The PDK used here is IHP SG13G2 with a modified .lib file: the timing, capacitance and power values were changed, while the .lef, .gds and wire RC files are unchanged. All results below are for the modified .lib, and differ from what the original PDK gives.

`config.mk`:
```
export PLATFORM = ihp-sg13g2
export DESIGN_NAME = aud_player
export DESIGN_NICKNAME = d
export VERILOG_FILES = /design/src/rtl/aud_player.sv
export SDC_FILE = /design/constraint.sdc
export NUM_CORES = 1
export LEC_CHECK = 0
export BUFFER_PORTS_ARGS = -buffer_cell sg13g2_buf_2
export CAP_MARGIN = 20
export CORE_ASPECT_RATIO = 0.7
export CORE_UTILIZATION = 55
export DETAILED_ROUTE_END_ITERATION = 16
export LIB_FILES = /design/modified/sg13g2_stdcell_typ_1p20V_25C.lib
export PLACE_DENSITY = 0.81
export SLEW_MARGIN = 30
export SYNTH_ARGS = -nofsm -noshare
export SYNTH_HDL_FRONTEND = slang
export SYNTH_SLANG_ARGS = --single-unit
```
`constraint.sdc`:
```
create_clock -name i_clk -period 2.86 [get_ports i_clk]
set_input_delay 0.143 -clock i_clk [delete_from_list [all_inputs] [get_ports i_clk]]
set_output_delay 0.143 -clock i_clk [all_outputs]
set_load 0.02 [all_outputs]
```
`src/rtl/aud_player.sv`:
```
// aud_player: plays samples from an asynchronous-read sample memory as
// MSB-first serial DAC data. Each word is aligned to the DAC LR clock.
// Optional feature: define AUD_PLAYER_STEREO_EN to repeat each sample on
// the right channel. Without it, the right channel carries zeros.
module aud_player #(
    parameter int DATA_W = 16,
    parameter int ADDR_W = 20
) (
    input  logic              i_clk,
    input  logic              i_rst,
    input  logic              i_lrc,
    input  logic              i_start,
    input  logic              i_pause,
    input  logic              i_stop,
    input  logic [ADDR_W-1:0] i_end_addr,
    input  logic [DATA_W-1:0] i_rdata,
    output logic [ADDR_W-1:0] o_address,
    output logic              o_dacdat,
    output logic              o_playing,
    output logic              o_done
);

    localparam int CNT_W = (DATA_W > 1) ? $clog2(DATA_W) : 1;
    localparam logic [CNT_W-1:0] LAST_BIT = CNT_W'(DATA_W - 1);

    typedef enum logic [1:0] {IDLE, PAUSED, WAIT_LRC, SEND} state_t;

    state_t            state, state_nxt;
    logic              lrc_p;
    logic              lrc_fall, lrc_rise;
    logic [DATA_W-1:0] shift_r, sample_r;
    logic [ADDR_W-1:0] end_r;
    logic [CNT_W-1:0]  bit_cnt;
    logic              load_left, load_right;
    logic              addr_clr, addr_inc, end_load, done_nxt, word_end;
`ifdef AUD_PLAYER_STEREO_EN
    logic              right_r, right_nxt;
`endif

    assign lrc_fall = lrc_p & ~i_lrc;
    assign lrc_rise = ~lrc_p & i_lrc;

    // State register
    always_ff @(posedge i_clk or posedge i_rst) begin
        if (i_rst) state <= IDLE;
        else       state <= state_nxt;
    end

    // Next-state logic: stop beats pause beats start; word end decides done/advance
    always_comb begin
        state_nxt  = state;
        load_left  = 1'b0;
        load_right = 1'b0;
        addr_clr   = 1'b0;
        addr_inc   = 1'b0;
        end_load   = 1'b0;
        done_nxt   = 1'b0;
        word_end   = 1'b0;
`ifdef AUD_PLAYER_STEREO_EN
        right_nxt  = right_r;
`endif
        if (i_stop) begin
            state_nxt = IDLE;
            addr_clr  = 1'b1;
        end else if (i_pause && (state == WAIT_LRC || state == SEND)) begin
            state_nxt = PAUSED;
        end else begin
            case (state)
                IDLE: begin
                    if (i_start) begin
                        state_nxt = WAIT_LRC;
                        addr_clr  = 1'b1;
                        end_load  = 1'b1;
                    end
                end
                PAUSED: begin
                    if (i_start) state_nxt = WAIT_LRC;
                end
                WAIT_LRC: begin
`ifdef AUD_PLAYER_STEREO_EN
                    if (right_r) begin
                        if (lrc_rise) begin
                            load_right = 1'b1;
                            state_nxt  = SEND;
                        end
                    end else if (lrc_fall) begin
                        load_left = 1'b1;
                        state_nxt = SEND;
                    end
`else
                    if (lrc_fall) begin
                        load_left = 1'b1;
                        state_nxt = SEND;
                    end
`endif
                end
                SEND: begin
                    if (bit_cnt == LAST_BIT) begin
`ifdef AUD_PLAYER_STEREO_EN
                        if (!right_r) begin
                            right_nxt = 1'b1;
                            state_nxt = WAIT_LRC;
                        end else begin
                            right_nxt = 1'b0;
                            word_end  = 1'b1;
                        end
`else
                        word_end = 1'b1;
`endif
                    end
                end
                default: state_nxt = IDLE;
            endcase
            if (word_end) begin
                if (o_address == end_r) begin
                    done_nxt  = 1'b1;
                    state_nxt = IDLE;
                end else begin
                    addr_inc  = 1'b1;
                    state_nxt = WAIT_LRC;
                end
            end
        end
`ifdef AUD_PLAYER_STEREO_EN
        // Any abort restarts the frame on the left channel
        if (state_nxt == IDLE || state_nxt == PAUSED) right_nxt = 1'b0;
`endif
    end

    // Outputs decoded from state; reset forces IDLE so data stops asynchronously
    always_comb begin
        o_playing = (state == WAIT_LRC) || (state == SEND);
        o_dacdat  = (state == SEND) ? shift_r[DATA_W-1] : 1'b0;
    end

    // Datapath: LRC history, shift register, address, end latch, done pulse
    always_ff @(posedge i_clk or posedge i_rst) begin
        if (i_rst) begin
            lrc_p     <= 1'b0;
            shift_r   <= '0;
            sample_r  <= '0;
            end_r     <= '0;
            bit_cnt   <= '0;
            o_address <= '0;
            o_done    <= 1'b0;
        end else begin
            lrc_p  <= i_lrc;
            o_done <= done_nxt;
            if (load_left) begin
                shift_r  <= i_rdata;
                sample_r <= i_rdata;
                bit_cnt  <= '0;
            end else if (load_right) begin
                shift_r <= sample_r;
                bit_cnt <= '0;
            end else if (state == SEND) begin
                shift_r <= shift_r << 1;
                bit_cnt <= bit_cnt + CNT_W'(1);
            end
            if (addr_clr)      o_address <= '0;
            else if (addr_inc) o_address <= o_address + ADDR_W'(1);
            if (end_load) end_r <= i_end_addr;
        end
    end

`ifdef AUD_PLAYER_STEREO_EN
    // Channel phase: set after the left word, cleared after the right word
    always_ff @(posedge i_clk or posedge i_rst) begin
        if (i_rst) right_r <= 1'b0;
        else       right_r <= right_nxt;
    end
`endif

endmodule
```
`ihp-sg13g2_excerpts/config.mk`:
```
# From ihp-sg13g2/config.mk (excerpt)
# The design's config.mk overrides what is set with ?=.
export DONT_USE_CELLS += \
sg13g2_lgcp_1 \
sg13g2_sighold \
sg13g2_slgcp_1 \
sg13g2_dfrbp_2
export IO_PLACER_V ?= Metal2
export IO_PLACER_H ?= Metal3
export CORE_MARGIN ?= 17.5
export PLACE_DENSITY ?= 0.65
export MIN_ROUTING_LAYER    ?= Metal2
export MAX_ROUTING_LAYER    ?= Metal5
```
`ihp-sg13g2_excerpts/tech.lef`:
```
# From ihp-sg13g2/lef/sg13g2_tech.lef (excerpt)
LAYER Metal2
  TYPE ROUTING ;
  DIRECTION VERTICAL ;
  PITCH 0.48 ;
  WIDTH 0.20 ;
END Metal2
LAYER Metal3
  TYPE ROUTING ;
  DIRECTION HORIZONTAL ;
  PITCH 0.42 ;
  WIDTH 0.20 ;
END Metal3
LAYER Metal4
  TYPE ROUTING ;
  DIRECTION VERTICAL ;
  PITCH 0.48 ;
  WIDTH 0.20 ;
END Metal4
LAYER Metal5
  TYPE ROUTING ;
  DIRECTION HORIZONTAL ;
  PITCH 0.42 ;
  WIDTH 0.20 ;
END Metal5
# From ihp-sg13g2/lef/sg13g2_stdcell.lef (excerpt)
SITE CoreSite
  CLASS CORE ;
  SIZE 0.48 BY 3.78 ;
END CoreSite
```
`ihp-sg13g2_excerpts/setRC.tcl`:
```
# From ihp-sg13g2/setRC.tcl (excerpt)
# Resistance in kohm and capacitance in pF, per um of wire. Final timing uses extracted values instead.
set_layer_rc -layer Metal2 -resistance 2.53519E-03 -capacitance 1.69121E-04
set_layer_rc -layer Metal3 -resistance 1.54329E-03 -capacitance 1.82832E-04
set_layer_rc -layer Metal4 -resistance 6.31424E-04 -capacitance 1.66454E-04
set_layer_rc -layer Metal5 -resistance 6.84051E-04 -capacitance 8.57431E-05
set_wire_rc -signal -resistance 2.07259E-03 -capacitance 1.73072E-04
set_wire_rc -clock -resistance 2.48603E-03 -capacitance 1.44812E-04
```
`ihp-sg13g2_excerpts/modified/cells.lib`:
```
/* modified .lib: these are not the original PDK's values */
/* An excerpt, not the whole library; the values are the modified ones that the flow read. Cells:
   for some kinds of gate, the type with the most total area after synthesis of the first run. It
   also covers part of the worst setup path after layout of the first run. Delay tables are given
   for some arcs of that path, cut to the rows and columns near its slews and loads. Further tables
   are examples, with their first few index points only. Other cells, attributes and tables are
   omitted. */
/* /design/modified/sg13g2_stdcell_typ_1p20V_25C.lib (modified) */
library (sg13g2_stdcell_typ_1p20V_25C) {
  delay_model : table_lookup;
  capacitive_load_unit (1,pf);
  leakage_power_unit : "1pW";
  time_unit : "1ns";
  voltage_unit : "1V";
  nom_voltage : 1.2;
  power_lut_template (POWER_7x7ds1) {
    variable_1 : input_transition_time;
    variable_2 : total_output_net_capacitance;
  }
  lu_table_template (TIMING_DELAY_7x7ds1) {
    variable_1 : input_net_transition;
    variable_2 : total_output_net_capacitance;
  }
  power_lut_template (passive_POWER_7x1ds1) {
    variable_1 : input_transition_time;
  }
  cell (sg13g2_a21oi_1) {
    area : 9.072;
    cell_leakage_power : 136.228;
    pin (Y) {
      direction : "output";
      function : "!((A1*A2)+B1)";
      max_capacitance : 0.3;
      timing () {
        related_pin : "A1";
        timing_sense : negative_unate;
        timing_type : combinational;
        cell_rise (TIMING_DELAY_7x7ds1) {
          index_1 ("0.0186, 0.0966, 0.174");
          index_2 ("0.001, 0.0234, 0.039");
          values ( \
            "0.0698962, 0.266267, 0.400417", \
            "0.108245, 0.314631, 0.449412", \
            "0.129238, 0.355293, 0.491789" \
          );
        }
      }
    }
    pin (A1) {
      direction : "input";
      capacitance : 0.00310434;
    }
    pin (A2) {
      direction : "input";
      capacitance : 0.00314097;
    }
    pin (B1) {
      direction : "input";
      capacitance : 0.00296464;
    }
  }
  cell (sg13g2_and2_1) {
    area : 9.072;
    cell_leakage_power : 346.777;
    pin (X) {
      direction : "output";
      function : "(A*B)";
      max_capacitance : 0.3;
      timing () {
        related_pin : "B";
        timing_sense : positive_unate;
        timing_type : combinational;
        cell_rise (TIMING_DELAY_7x7ds1) {
          index_1 ("0.0966, 0.174, 0.3294");
          index_2 ("0.001, 0.0234, 0.039, 0.0648");
          values ( \
            "0.161833, 0.272548, 0.341945, 0.455861", \
            "0.195347, 0.307967, 0.377455, 0.491579", \
            "0.24369, 0.360323, 0.429686, 0.543743" \
          );
        }
      }
    }
    pin (A) {
      direction : "input";
      capacitance : 0.00239001;
    }
    pin (B) {
      direction : "input";
      capacitance : 0.00238395;
    }
  }
  cell (sg13g2_buf_1) {
    area : 7.2576;
    cell_leakage_power : 151.134;
    pin (X) {
      direction : "output";
      function : "A";
      max_capacitance : 0.3;
      timing () {
        related_pin : "A";
        timing_sense : positive_unate;
        timing_type : combinational;
        cell_rise (TIMING_DELAY_7x7ds1) {
          index_1 ("0.0186, 0.0966, 0.174, 0.3294");
          index_2 ("0.001, 0.0234, 0.039");
          values ( \
            "0.0695813, 0.161441, 0.222447", \
            "0.116164, 0.208919, 0.270025", \
            "0.145303, 0.239091, 0.30008", \
            "0.186071, 0.283786, 0.34466" \
          );
        }
      }
    }
    pin (A) {
      direction : "input";
      capacitance : 0.00181071;
    }
  }
  cell (sg13g2_buf_2) {
    area : 9.072;
    pin (X) {
      direction : "output";
      function : "A";
      max_capacitance : 0.6;
      timing () {
        related_pin : "A";
        timing_sense : positive_unate;
        timing_type : combinational;
        cell_rise (TIMING_DELAY_7x7ds1) {
          index_1 ("0.0186, 0.0966");
          index_2 ("0.001, 0.0468");
          values ( \
            "0.0784956, 0.176683", \
            "0.130912, 0.230612" \
          );
        }
      }
    }
    pin (A) {
      direction : "input";
      capacitance : 0.00209541;
    }
  }
  cell (sg13g2_dfrbpq_1) {
    area : 48.9888;
    cell_leakage_power : 1000.61;
    pin (Q) {
      direction : "output";
      function : "IQ";
      max_capacitance : 0.3;
      timing () {
        related_pin : "CLK";
        timing_sense : non_unate;
        timing_type : rising_edge;
        cell_rise (TIMING_DELAY_7x7ds1) {
          index_1 ("0.0186, 0.0966");
          index_2 ("0.001, 0.0234");
          values ( \
            "0.196953, 0.279161", \
            "0.244293, 0.327225" \
          );
        }
      }
    }
    pin (CLK) {
      direction : "input";
      capacitance : 0.00276968;
      internal_power () {
        rise_power (passive_POWER_7x1ds1) {
          index_1 ("0.0186, 0.0966, 0.174");
          values ( \
            "0.0124829, 0.0120464, 0.0120762" \
          );
        }
      }
    }
    pin (D) {
      direction : "input";
      capacitance : 0.00141962;
    }
    pin (RESET_B) {
      direction : "input";
      capacitance : 0.00508666;
    }
    ff (IQ,IQN) {
      clear : "RESET_B'";
      clocked_on : "CLK";
      next_state : "D";
    }
  }
  cell (sg13g2_inv_1) {
    area : 5.4432;
    cell_leakage_power : 117.816;
    pin (Y) {
      direction : "output";
      function : "!(A)";
      max_capacitance : 0.3;
      timing () {
        related_pin : "A";
        timing_sense : negative_unate;
        timing_type : combinational;
        cell_rise (TIMING_DELAY_7x7ds1) {
          index_1 ("0.0186, 0.0966");
          index_2 ("0.001, 0.0234");
          values ( \
            "0.0329035, 0.135835", \
            "0.0637334, 0.203806" \
          );
        }
      }
    }
    pin (A) {
      direction : "input";
      capacitance : 0.00237998;
    }
  }
  cell (sg13g2_mux2_1) {
    area : 18.144;
    cell_leakage_power : 428.63;
    pin (X) {
      direction : "output";
      function : "(!S*A0)+(S*A1)";
      max_capacitance : 0.3;
      timing () {
        related_pin : "A0";
        timing_sense : positive_unate;
        timing_type : combinational;
        cell_rise (TIMING_DELAY_7x7ds1) {
          index_1 ("0.0186, 0.0966, 0.174");
          index_2 ("0.001, 0.0234");
          values ( \
            "0.129863, 0.245946", \
            "0.188239, 0.304869", \
            "0.227963, 0.346061" \
          );
        }
      }
      internal_power () {
        related_pin : "S";
        rise_power (POWER_7x7ds1) {
          index_1 ("0.0186, 0.0966");
          index_2 ("0.001, 0.0234, 0.039");
          values ( \
            "0.008986, 0.0093628, 0.00939002", \
            "0.00889558, 0.00925326, 0.00931108" \
          );
        }
      }
    }
    pin (A0) {
      direction : "input";
      capacitance : 0.00255811;
    }
    pin (A1) {
      direction : "input";
      capacitance : 0.00265384;
    }
    pin (S) {
      direction : "input";
      capacitance : 0.00464629;
    }
  }
  cell (sg13g2_nand2_1) {
    area : 7.2576;
    cell_leakage_power : 180.365;
    pin (Y) {
      direction : "output";
      function : "!(A*B)";
      max_capacitance : 0.3;
      timing () {
        related_pin : "A";
        timing_sense : negative_unate;
        timing_type : combinational;
        cell_rise (TIMING_DELAY_7x7ds1) {
          index_1 ("0.0186, 0.0966");
          index_2 ("0.001, 0.0234");
          values ( \
            "0.0388478, 0.148531", \
            "0.0747366, 0.221467" \
          );
        }
      }
    }
    pin (A) {
      direction : "input";
      capacitance : 0.00222217;
    }
    pin (B) {
      direction : "input";
      capacitance : 0.00229315;
    }
  }
  cell (sg13g2_nor2_1) {
    area : 7.2576;
    cell_leakage_power : 218.089;
    pin (Y) {
      direction : "output";
      function : "!(A+B)";
      max_capacitance : 0.3;
      timing () {
        related_pin : "A";
        timing_sense : negative_unate;
        timing_type : combinational;
        cell_rise (TIMING_DELAY_7x7ds1) {
          index_1 ("0.0186, 0.0966");
          index_2 ("0.001, 0.0234");
          values ( \
            "0.0532738, 0.219605", \
            "0.0833255, 0.259131" \
          );
        }
      }
    }
    pin (A) {
      direction : "input";
      capacitance : 0.00231092;
    }
    pin (B) {
      direction : "input";
      capacitance : 0.00221849;
    }
  }
  cell (sg13g2_o21ai_1) {
    area : 9.072;
    cell_leakage_power : 202.624;
    pin (Y) {
      direction : "output";
      function : "!((A1+A2)*B1)";
      max_capacitance : 0.3;
      timing () {
        related_pin : "A1";
        timing_sense : negative_unate;
        timing_type : combinational;
        cell_rise (TIMING_DELAY_7x7ds1) {
          index_1 ("0.0186, 0.0966");
          index_2 ("0.001, 0.0234");
          values ( \
            "0.0681783, 0.2281", \
            "0.0972553, 0.261153" \
          );
        }
      }
    }
    pin (A1) {
      direction : "input";
      capacitance : 0.00246123;
    }
    pin (A2) {
      direction : "input";
      capacitance : 0.00243864;
    }
    pin (B1) {
      direction : "input";
      capacitance : 0.00234303;
    }
  }
  cell (sg13g2_or3_1) {
    area : 12.7008;
    cell_leakage_power : 197.515;
    pin (X) {
      direction : "output";
      function : "(A+B+C)";
      max_capacitance : 0.3;
      timing () {
        related_pin : "A";
        timing_sense : positive_unate;
        timing_type : combinational;
        cell_rise (TIMING_DELAY_7x7ds1) {
          index_1 ("0.0186, 0.0966");
          index_2 ("0.001, 0.0234");
          values ( \
            "0.0794044, 0.162602", \
            "0.129694, 0.213377" \
          );
        }
      }
    }
    pin (A) {
      direction : "input";
      capacitance : 0.002698;
    }
    pin (B) {
      direction : "input";
      capacitance : 0.00262874;
    }
    pin (C) {
      direction : "input";
      capacitance : 0.0024992;
    }
  }
  cell (sg13g2_xor2_1) {
    area : 14.5152;
    cell_leakage_power : 232.869;
    pin (X) {
      direction : "output";
      function : "(A^B)";
      max_capacitance : 0.3;
      timing () {
        related_pin : "A";
        timing_sense : non_unate;
        timing_type : combinational;
        cell_rise (TIMING_DELAY_7x7ds1) {
          index_1 ("0.0186, 0.0966");
          index_2 ("0.001, 0.0234");
          values ( \
            "0.0722332, 0.23452", \
            "0.107428, 0.275233" \
          );
        }
      }
      internal_power () {
        related_pin : "B";
        rise_power (POWER_7x7ds1) {
          index_1 ("0.0186, 0.0966");
          index_2 ("0.001, 0.0234");
          values ( \
            "0.00601146, 0.00565724", \
            "0.00542192, 0.00537496" \
          );
        }
      }
    }
    pin (A) {
      direction : "input";
      capacitance : 0.00568782;
    }
    pin (B) {
      direction : "input";
      capacitance : 0.00508425;
    }
  }
}
```
Results with the modified .lib:
## Cells and area after synthesis of the first run, for the excerpt's cell types

Instances and area:

| cell type | number | area of all instances (um^2) |
|---|---|---|
| dfrbpq_1 | 64 | 3135.3 |
| mux2_1 | 22 | 399.2 |
| xor2_1 | 23 | 333.8 |
| o21ai_1 | 30 | 272.2 |
| nand2_1 | 32 | 232.2 |
| a21oi_1 | 25 | 226.8 |
| or3_1 | 17 | 215.9 |
| nor2_1 | 14 | 101.6 |
| buf_1 | 10 | 72.6 |
| and2_1 | 7 | 63.5 |
| inv_1 | 10 | 54.4 |
| other types (21) | 57 | 640.2 |
| total | 311 | 5747.8 |

## Worst setup path after layout of the first run, arc by arc

Loads are pin plus wire capacitance. Wire resistance can move a delay away from a plain table lookup.

- Kind: flip-flop to output port
- Clock arrival at the launching flip-flop: 0.4486 ns

Arc by arc:

| cell type | arc | transitions | wire delay to the input (ns) | slew at the input (ns) | load (pF) | cell delay (ns) |
|---|---|---|---|---|---|---|
| dfrbpq_1 | CLK -> Q | rise -> rise | 0.0000 | 0.0496 | 0.0058 | 0.2333 |
| buf_1 | A -> X | rise -> rise | 0.0000 | 0.0431 | 0.0320 | 0.2098 |
| and2_1 | B -> X | rise -> rise | 0.0005 | 0.1904 | 0.0255 | 0.3228 |
| buf_1 | A -> X | rise -> rise | 0.0003 | 0.1786 | 0.0232 | 0.2395 |
| buf_1 | A -> X | rise -> rise | 0.0002 | 0.1428 | 0.0254 | 0.2345 |
| and2_1 | B -> X | rise -> rise | 0.0003 | 0.1542 | 0.0047 | 0.2053 |
| buf_2 | A -> X | rise -> rise | 0.0000 | 0.0558 | 0.0232 | 0.1512 |

- Arrival time: 2.0466 ns
- Required time: 2.7170 ns
- Setup slack: 0.6704 ns

Results with the modified .lib:
==> reports/summary.txt, run 1 <==
outcome: finished with violations
violated checks: fanout limit
fin crit share: 76.56%
Worst Setup End Kind: output port
gr usage total: 8.367%
antenna violations before repair: 0
Slew Limit Fails: 0
clock share of power: 29.1%
Die Area: 18950 µm²
clock skew: 0.006372 ns
Detailed Route Iter0 Violations: 113
grt ovf: 0
fin area: 7379 µm²
critical path fanouts, max: 8
switching share of power: 14.30%
vias: 2640
I/O Pins: 65
synthesized instance count: 311
antenna-violating nets left: 0
Pint: 0.002366 W
Clock Path Buffers: 2
final hold vios: 0
slew margin rel.: 83.32%
Peak VDD IR: 0.004419 V
vias per cell: 5.973
Placer Congestion: 0.5041
Highest Clock Rate: 456.7 MHz
P&R area growth vs syn: 28.38%
Ys Warns: 1
H-tree depth: 4
Worst setup SP type: flip-flop
Nets: 486
critical path class: reg -> out
Initial Utilization: 56.69%
most frequent cells in the layout: dfrbpq_1, buf_2, dlygate4sd3_1, nand2_1, o21ai_1
Die X-Extent: 157.2 µm
register bit total from synthesis: 64
number of port buffers: 64
clk sinks: 64
placed instance area: 6399 µm²
RSZ-0062 raised after global routing: false
Resize count post-CTS: 0
Final setup viols: 0
cts bufs inserted: 17
Yosys cell types: 32
postcts setup bufs: 0
CP Data Required Time: 2.72 ns
worst slew pin tran: 0.4183 ns
max-cap violations: 0
Die Ht: 120.5 µm
row count: 22
post-synthesis sequential area ratio: 54.55%
pwr/cell area: 374.2 nW/µm²
crit path max-delay cell type: and2_1
Critical Path Max Stage Delay: 0.32 ns
Pleak: 406.5 nW
Post-Synthesis Cell Area: 5748 µm²
drt first pass iters: 4
share of cells above drive strength 1: 19.91%
Hold-fix buffers, CTS: 36
Mapped Nets: 353
first-pass GRT wire length: 17810 µm
Comb pwr share: 9.7%
DRC Markers: 0
max-fanout violation count: 1
Critical Path, Cell by Cell: buf_1 -> and2_1 -> buf_1 -> buf_1 -> and2_1 -> buf_2
CTS tree: done
crit path DAT: 2.05 ns
min-delay worst type: in -> reg
most common flop cell mapped by yosys: dfrbpq_1
Final HPWL DP: 8237 µm
WL per Instance: 25.36 µm
Fin Setup TNS: 0 ns
Net Switching: 0.0003948 W
CP most frequent cell: buf_1
antenna cell count: 0
number of tap instances: 0
Tmin final: 2.190 ns
Clock Pin Slew Worst Setup and Hold Paths: 0.05 ns
largest net degree at the start of global routing: 17
Worst-Skew Late Latency: 0.45 ns
Mean Syn Cell Area: 18.48 µm²
root buffer cell: buf_4
Sequential Power Share: 61.2%
core area: 10140 µm²
vias in the first global route: 2834
WL final: 11210 µm
[state kept, by name (all words and copies together), names as in the netlist]
name,count
end_r,20
o_address,20
shift_r,16
bit_cnt,4
state,2
lrc_p,1
o_done,1
[path summary, 6_finish.rpt]
kind / startpoint / end / slack [ns] / depth (start not counted)
setup / recovery: state[1] / o_dacdat / 0.67 / 6
hold / removal: i_rdata[15] / shift_r[15] / 0.03 / 3
setup reg to reg: o_address[6] / o_address[3] / 0.68 / 7
hold reg to reg: shift_r[0] / shift_r[0] / 0.40 / 2
max in group asynchronous: i_rst / state[0] / 1.74 / 5
min in group asynchronous: i_rst / o_address[5] / 0.36 / 3
[logic make-up after synthesis]
kind of cell / after synthesis / synth area share, %
simple gates: 113 / 18.56
flops: 64 / 54.55
mux: 22 / 6.945
buf+inv: 23 / 3.125
compound gates: 63 / 10.25
xor+xnor: 26 / 6.566
[area by class of cell]
cell class              count  area, µm²
fillers                   433       2760
flip-flops and latches     64       3135
clock buffers              17      391.9
multi-input cells         224       2433
repair buffers            127       1364
inverters                  10      54.43
[stage by stage]
| step | hold WS, ns | cells | setup WS [ns] | utilization (%) | total power [W] |
|---|---|---|---|---|---|
| floorplan | 0.1836 | 311 | 0.6061 | - | 0.001855 |
| global placement | 0.2809 | 389 | 0.8843 | 63.12 | 0.001922 |
| detailed placement | 0.2798 | 389 | 0.7501 | 63.12 | 0.001937 |
| global route | 0.004792 | 442 | 0.4899 | 72.78 | 0.002852 |
| CTS | 0.01725 | 442 | 0.6460 | 72.78 | 0.002769 |
| finish | 0.02676 | 442 | 0.6704 | 72.78 | 0.002762 |
[per-layer routing]
metal   global-route usage [%]  vias to the layer above  routed length (µm)
Metal4                       0                        0                 390
Metal1                       -                     1392                   -
Metal5                       0                        -                   0
Metal2                   20.36                     1184                5744
Metal3                   13.85                       64                5075
[power by group through the flow]
stage               Sequential (W)  Combinational [W]  Clock, W
floorplan                  0.00169           0.000164         0
CTS                        0.00169           0.000267  0.000811
global placement           0.00170           0.000219         0
finish                     0.00169           0.000269  0.000803
global route               0.00170           0.000299  0.000850
detailed placement         0.00171           0.000228         0
[Yosys cell counts (4+ instances only)]
cell type  count  area, µm²
nor4_1         5      54.43
and2_1         7      63.50
nand3_1        6      54.43
inv_1         10      54.43
o21ai_1       30      272.2
nor2b_1        8      72.58
xor2_1        23      333.8
a21oi_1       25      226.8
nor2_1        14      101.6
a22oi_1        7      75.94
mux2_1        22      399.2
or3_1         17      215.9
nand2_1       32      232.2
buf_1         10      72.58
nand4_1        5      54.43
nand2b_1       4      36.29
dfrbpq_1      64       3135
[critical path: cells and delay by family, from the launching register on]
kind	cells	cell delay, ns
AND/OR/NAND/NOR	2	0.53
buffers and inverters	4	0.83
flip-flops	1	0.23
No activity file was read; power rests on OpenSTA's default activity.
==> run 2: changes to the inputs <==
--- a/config.mk
+++ b/config.mk
@@ -5,13 +5,14 @@
 export SDC_FILE = /design/constraint.sdc
 export NUM_CORES = 1
 export LEC_CHECK = 0
+export ABC_AREA = 1
 export BUFFER_PORTS_ARGS = -buffer_cell sg13g2_buf_2
 export CAP_MARGIN = 20
 export CORE_ASPECT_RATIO = 0.7
-export CORE_UTILIZATION = 55
+export CORE_UTILIZATION = 50
 export DETAILED_ROUTE_END_ITERATION = 16
 export LIB_FILES = /design/modified/sg13g2_stdcell_typ_1p20V_25C.lib
-export PLACE_DENSITY = 0.81
+export PLACE_DENSITY = 0.77
 export SLEW_MARGIN = 30
 export SYNTH_ARGS = -nofsm -noshare
 export SYNTH_HDL_FRONTEND = slang
==> constraint.sdc (replaced) <==
create_clock -name i_clk -period 1.85 [get_ports i_clk]
set_input_delay 0.0925 -clock i_clk [delete_from_list [all_inputs] [get_ports i_clk]]
set_output_delay 0.0925 -clock i_clk [all_outputs]
set_load 0.02 [all_outputs]
Results with the modified .lib:
==> reports/summary.txt, run 2 <==
vias per cell: 5.639
Die Area: 20420 µm²
number of port buffers: 64
antenna violations before repair: 0
Reg2Reg Depth: 10
top-count cell post-synth: dfrbpq_1
post-synthesis sequential area ratio: 54.29%
row count: 23
gr usage total: 8.337%
synth top area cells: dfrbpq_1, mux2_1, nor2_1
Final setup viols: 17
DR WL Metal3: 5557 µm
Initial Utilization: 51.83%
largest net degree at the start of global routing: 17
pwr/cell area: 611.0 nW/µm²
Die Ht: 124.9 µm
r2r startpoint: o_address[2]
Worst setup SP type: flip-flop
Clock Pin Slew Worst Setup and Hold Paths: 0.05 ns
crit path DAT: 2.30 ns
cell accounting for the most synthesized area: dfrbpq_1
core area: 11140 µm²
max-cap violations: 0
Fill cells: 498
H-tree depth: 4
Pleak: 471.5 nW
Slew Limit Fails: 0
Mean Syn Cell Area: 16.60 µm²
Metal4 Wirelength: 492 µm
Worst Setup End Kind: flip-flop
WHS Endpoint: state[1]
grt ovf: 0
Peak VDD IR: 0.008050 V
first-pass GRT wire length: 19140 µm
Placer Congestion: 0.4864
Metal2 Wirelength: 6381 µm
Place WS: -0.07180 ns
number of tap instances: 0
Post-Synthesis Cell Area: 5775 µm²
FF-to-FF setup slack: -0.16 ns
Tmin final: 2.012 ns
antenna cell count: 0
Final HPWL DP: 8911 µm
Pwr Total: 0.004853 W
Synth top area share: 54.29%
commonest non-fill, non-tap cell in the layout: buf_2
CTS tree: done
worst slew pin tran: 0.3295 ns
Hold Crit Start: i_pause
Highest Clock Rate: 497.0 MHz
sequential cell area: 3144 µm²
Hold Path Stages: 4
most frequent cells in the layout: buf_2, dfrbpq_1, buf_1, nand2_1, dlygate4sd3_1
slew margin rel.: 86.86%
drt first pass iters: 4
Synth top cells by count: dfrbpq_1, nor2_1, nand2_1, inv_1, o21ai_1
P&R area growth vs syn: 37.51%
share of cells above drive strength 1: 27.15%
biggest regs: end_r x20, o_address x20, shift_r x16
Die X-Extent: 163.5 µm
vias: 2949
Ys Warns: 1
clock skew: 0.008841 ns
vias in the first global route: 3052
Nets: 567
WL per Instance: 23.77 µm
fin crit share: 108.8%
cts bufs inserted: 17
register bit total from synthesis: 64
antenna-violating nets left: 0
r2r endpoint: o_address[17]
most common flop cell mapped by yosys: dfrbpq_1
min-delay worst type: in -> reg
synthesized instance count: 348
max-fanout violation count: 1
critical path fanouts, max: 5
violated checks: fanout limit, setup timing
final hold vios: 0
DRC Markers: 0
combined area of the multi-input logic cells: 2411 µm²
Clock Path Buffers: 2
Detailed Route Iter0 Violations: 242
I/O Pins: 65
critical path class: reg -> reg
Mapped Nets: 390
WL final: 12430 µm
Worst-Skew Late Latency: 0.45 ns
Yosys cell types: 30
root buffer cell: buf_4
clk sinks: 64
CP Data Required Time: 2.14 ns
post-route worst setup slack: -0.1619 ns
RSZ-0062 raised after global routing: true
outcome: finished with violations
[run 2: cell types whose count changed in the layout (fill, tap and decap cells not counted), moves of 17 or more]
cell	delta
a21oi_1	-17
buf_1	+26
inv_1	+22
nor2_1	+22
nor2_2	+18
or3_1	-17
xor2_1	-18
[run 2: critical path, cell delays in order, from the launching register on]
cell      delay, ns
dfrbpq_2       0.25
buf_1          0.12
nor2b_2        0.16
nand3_1        0.22
nor4_2         0.19
nand3_1        0.31
nor2_2         0.22
inv_4          0.12
nor3_2         0.13
nor2_2         0.08
nor2_2         0.07
[run 2: how the worst max path moves through the flow]
stage	from	end	slack [ns]	cells after the start
6_report	o_address[2]	o_address[17]	-0.16	10
5_1_grt	o_address[2]	o_address[17]	-0.27	10
4_1_cts	o_address[1]	o_address[17]	-0.05	10
3_5_place_dp	o_address[19]	o_address[13]	-0.07	9
3_3_place_gp	o_address[19]	o_address[13]	0.03	9
2_1_floorplan	o_address[1]	o_address[17]	0.16	10
[run 2: cell type report]
class | count | area share (%)
multi-input cells | 234 | 30.36
flip-flops and latches | 64 | 39.59
repair buffers | 167 | 22.05
clock buffers | 17 | 4.935
inverters | 41 | 3.061
[run 2: power breakdown]
group	internal, W	switching (W)
logic	0.000418	0.000331
registers	0.00272	0.000144
clock network	0.000885	0.000350
[run 2: timing repair]
action                                  4_1_cts  5_1_grt
hold buffers                                 38        1
pin swaps                                     8       17
resized for setup                             9       25
endpoints found under the hold margin        39        1
endpoints found under the setup margin       11       38
setup buffers                                10       12
[run 2: cell families (layout without fill, tap and decap cells)]
| kind of cell | after synthesis | count (layout) | synth area share [%] |
|---|---|---|---|
| AO/OA/AOI/OAI | 42 | 42 | 7.002 |
| XOR/XNOR | 17 | 17 | 4.273 |
| buffers and inverters | 50 | 225 | 5.750 |
| flip-flops | 64 | 64 | 54.29 |
| multiplexers | 18 | 18 | 5.655 |
| AND/OR/NAND/NOR | 157 | 157 | 23.03 |
[run 2: routing by layer]
metal | track usage [%] | part of all wire [%] | up-vias
Metal1 | - | - | 1532
Metal2 | 19.58 | 51 | 1336
Metal3 | 14.03 | 45 | 81
Metal4 | 0.3115 | 4.0 | 0
Metal5 | 0 | 0 | -
[run 2: per-stage QoR]
stage          hold slack [ns]  util (%)  instance area, µm²  setup TNS (ns)  std cells
6_report               0.04646     71.28                7942         -0.9758        523
5_1_grt                0.02999     71.28                7942          -3.790        523
4_1_cts               0.003935     69.14                7704        -0.08065        510
3_5_place_dp            0.2273     59.03                6577         -0.1633        445
3_3_place_gp            0.2266     59.03                6577               0        445
2_1_floorplan           0.1331         -                5777               0        348
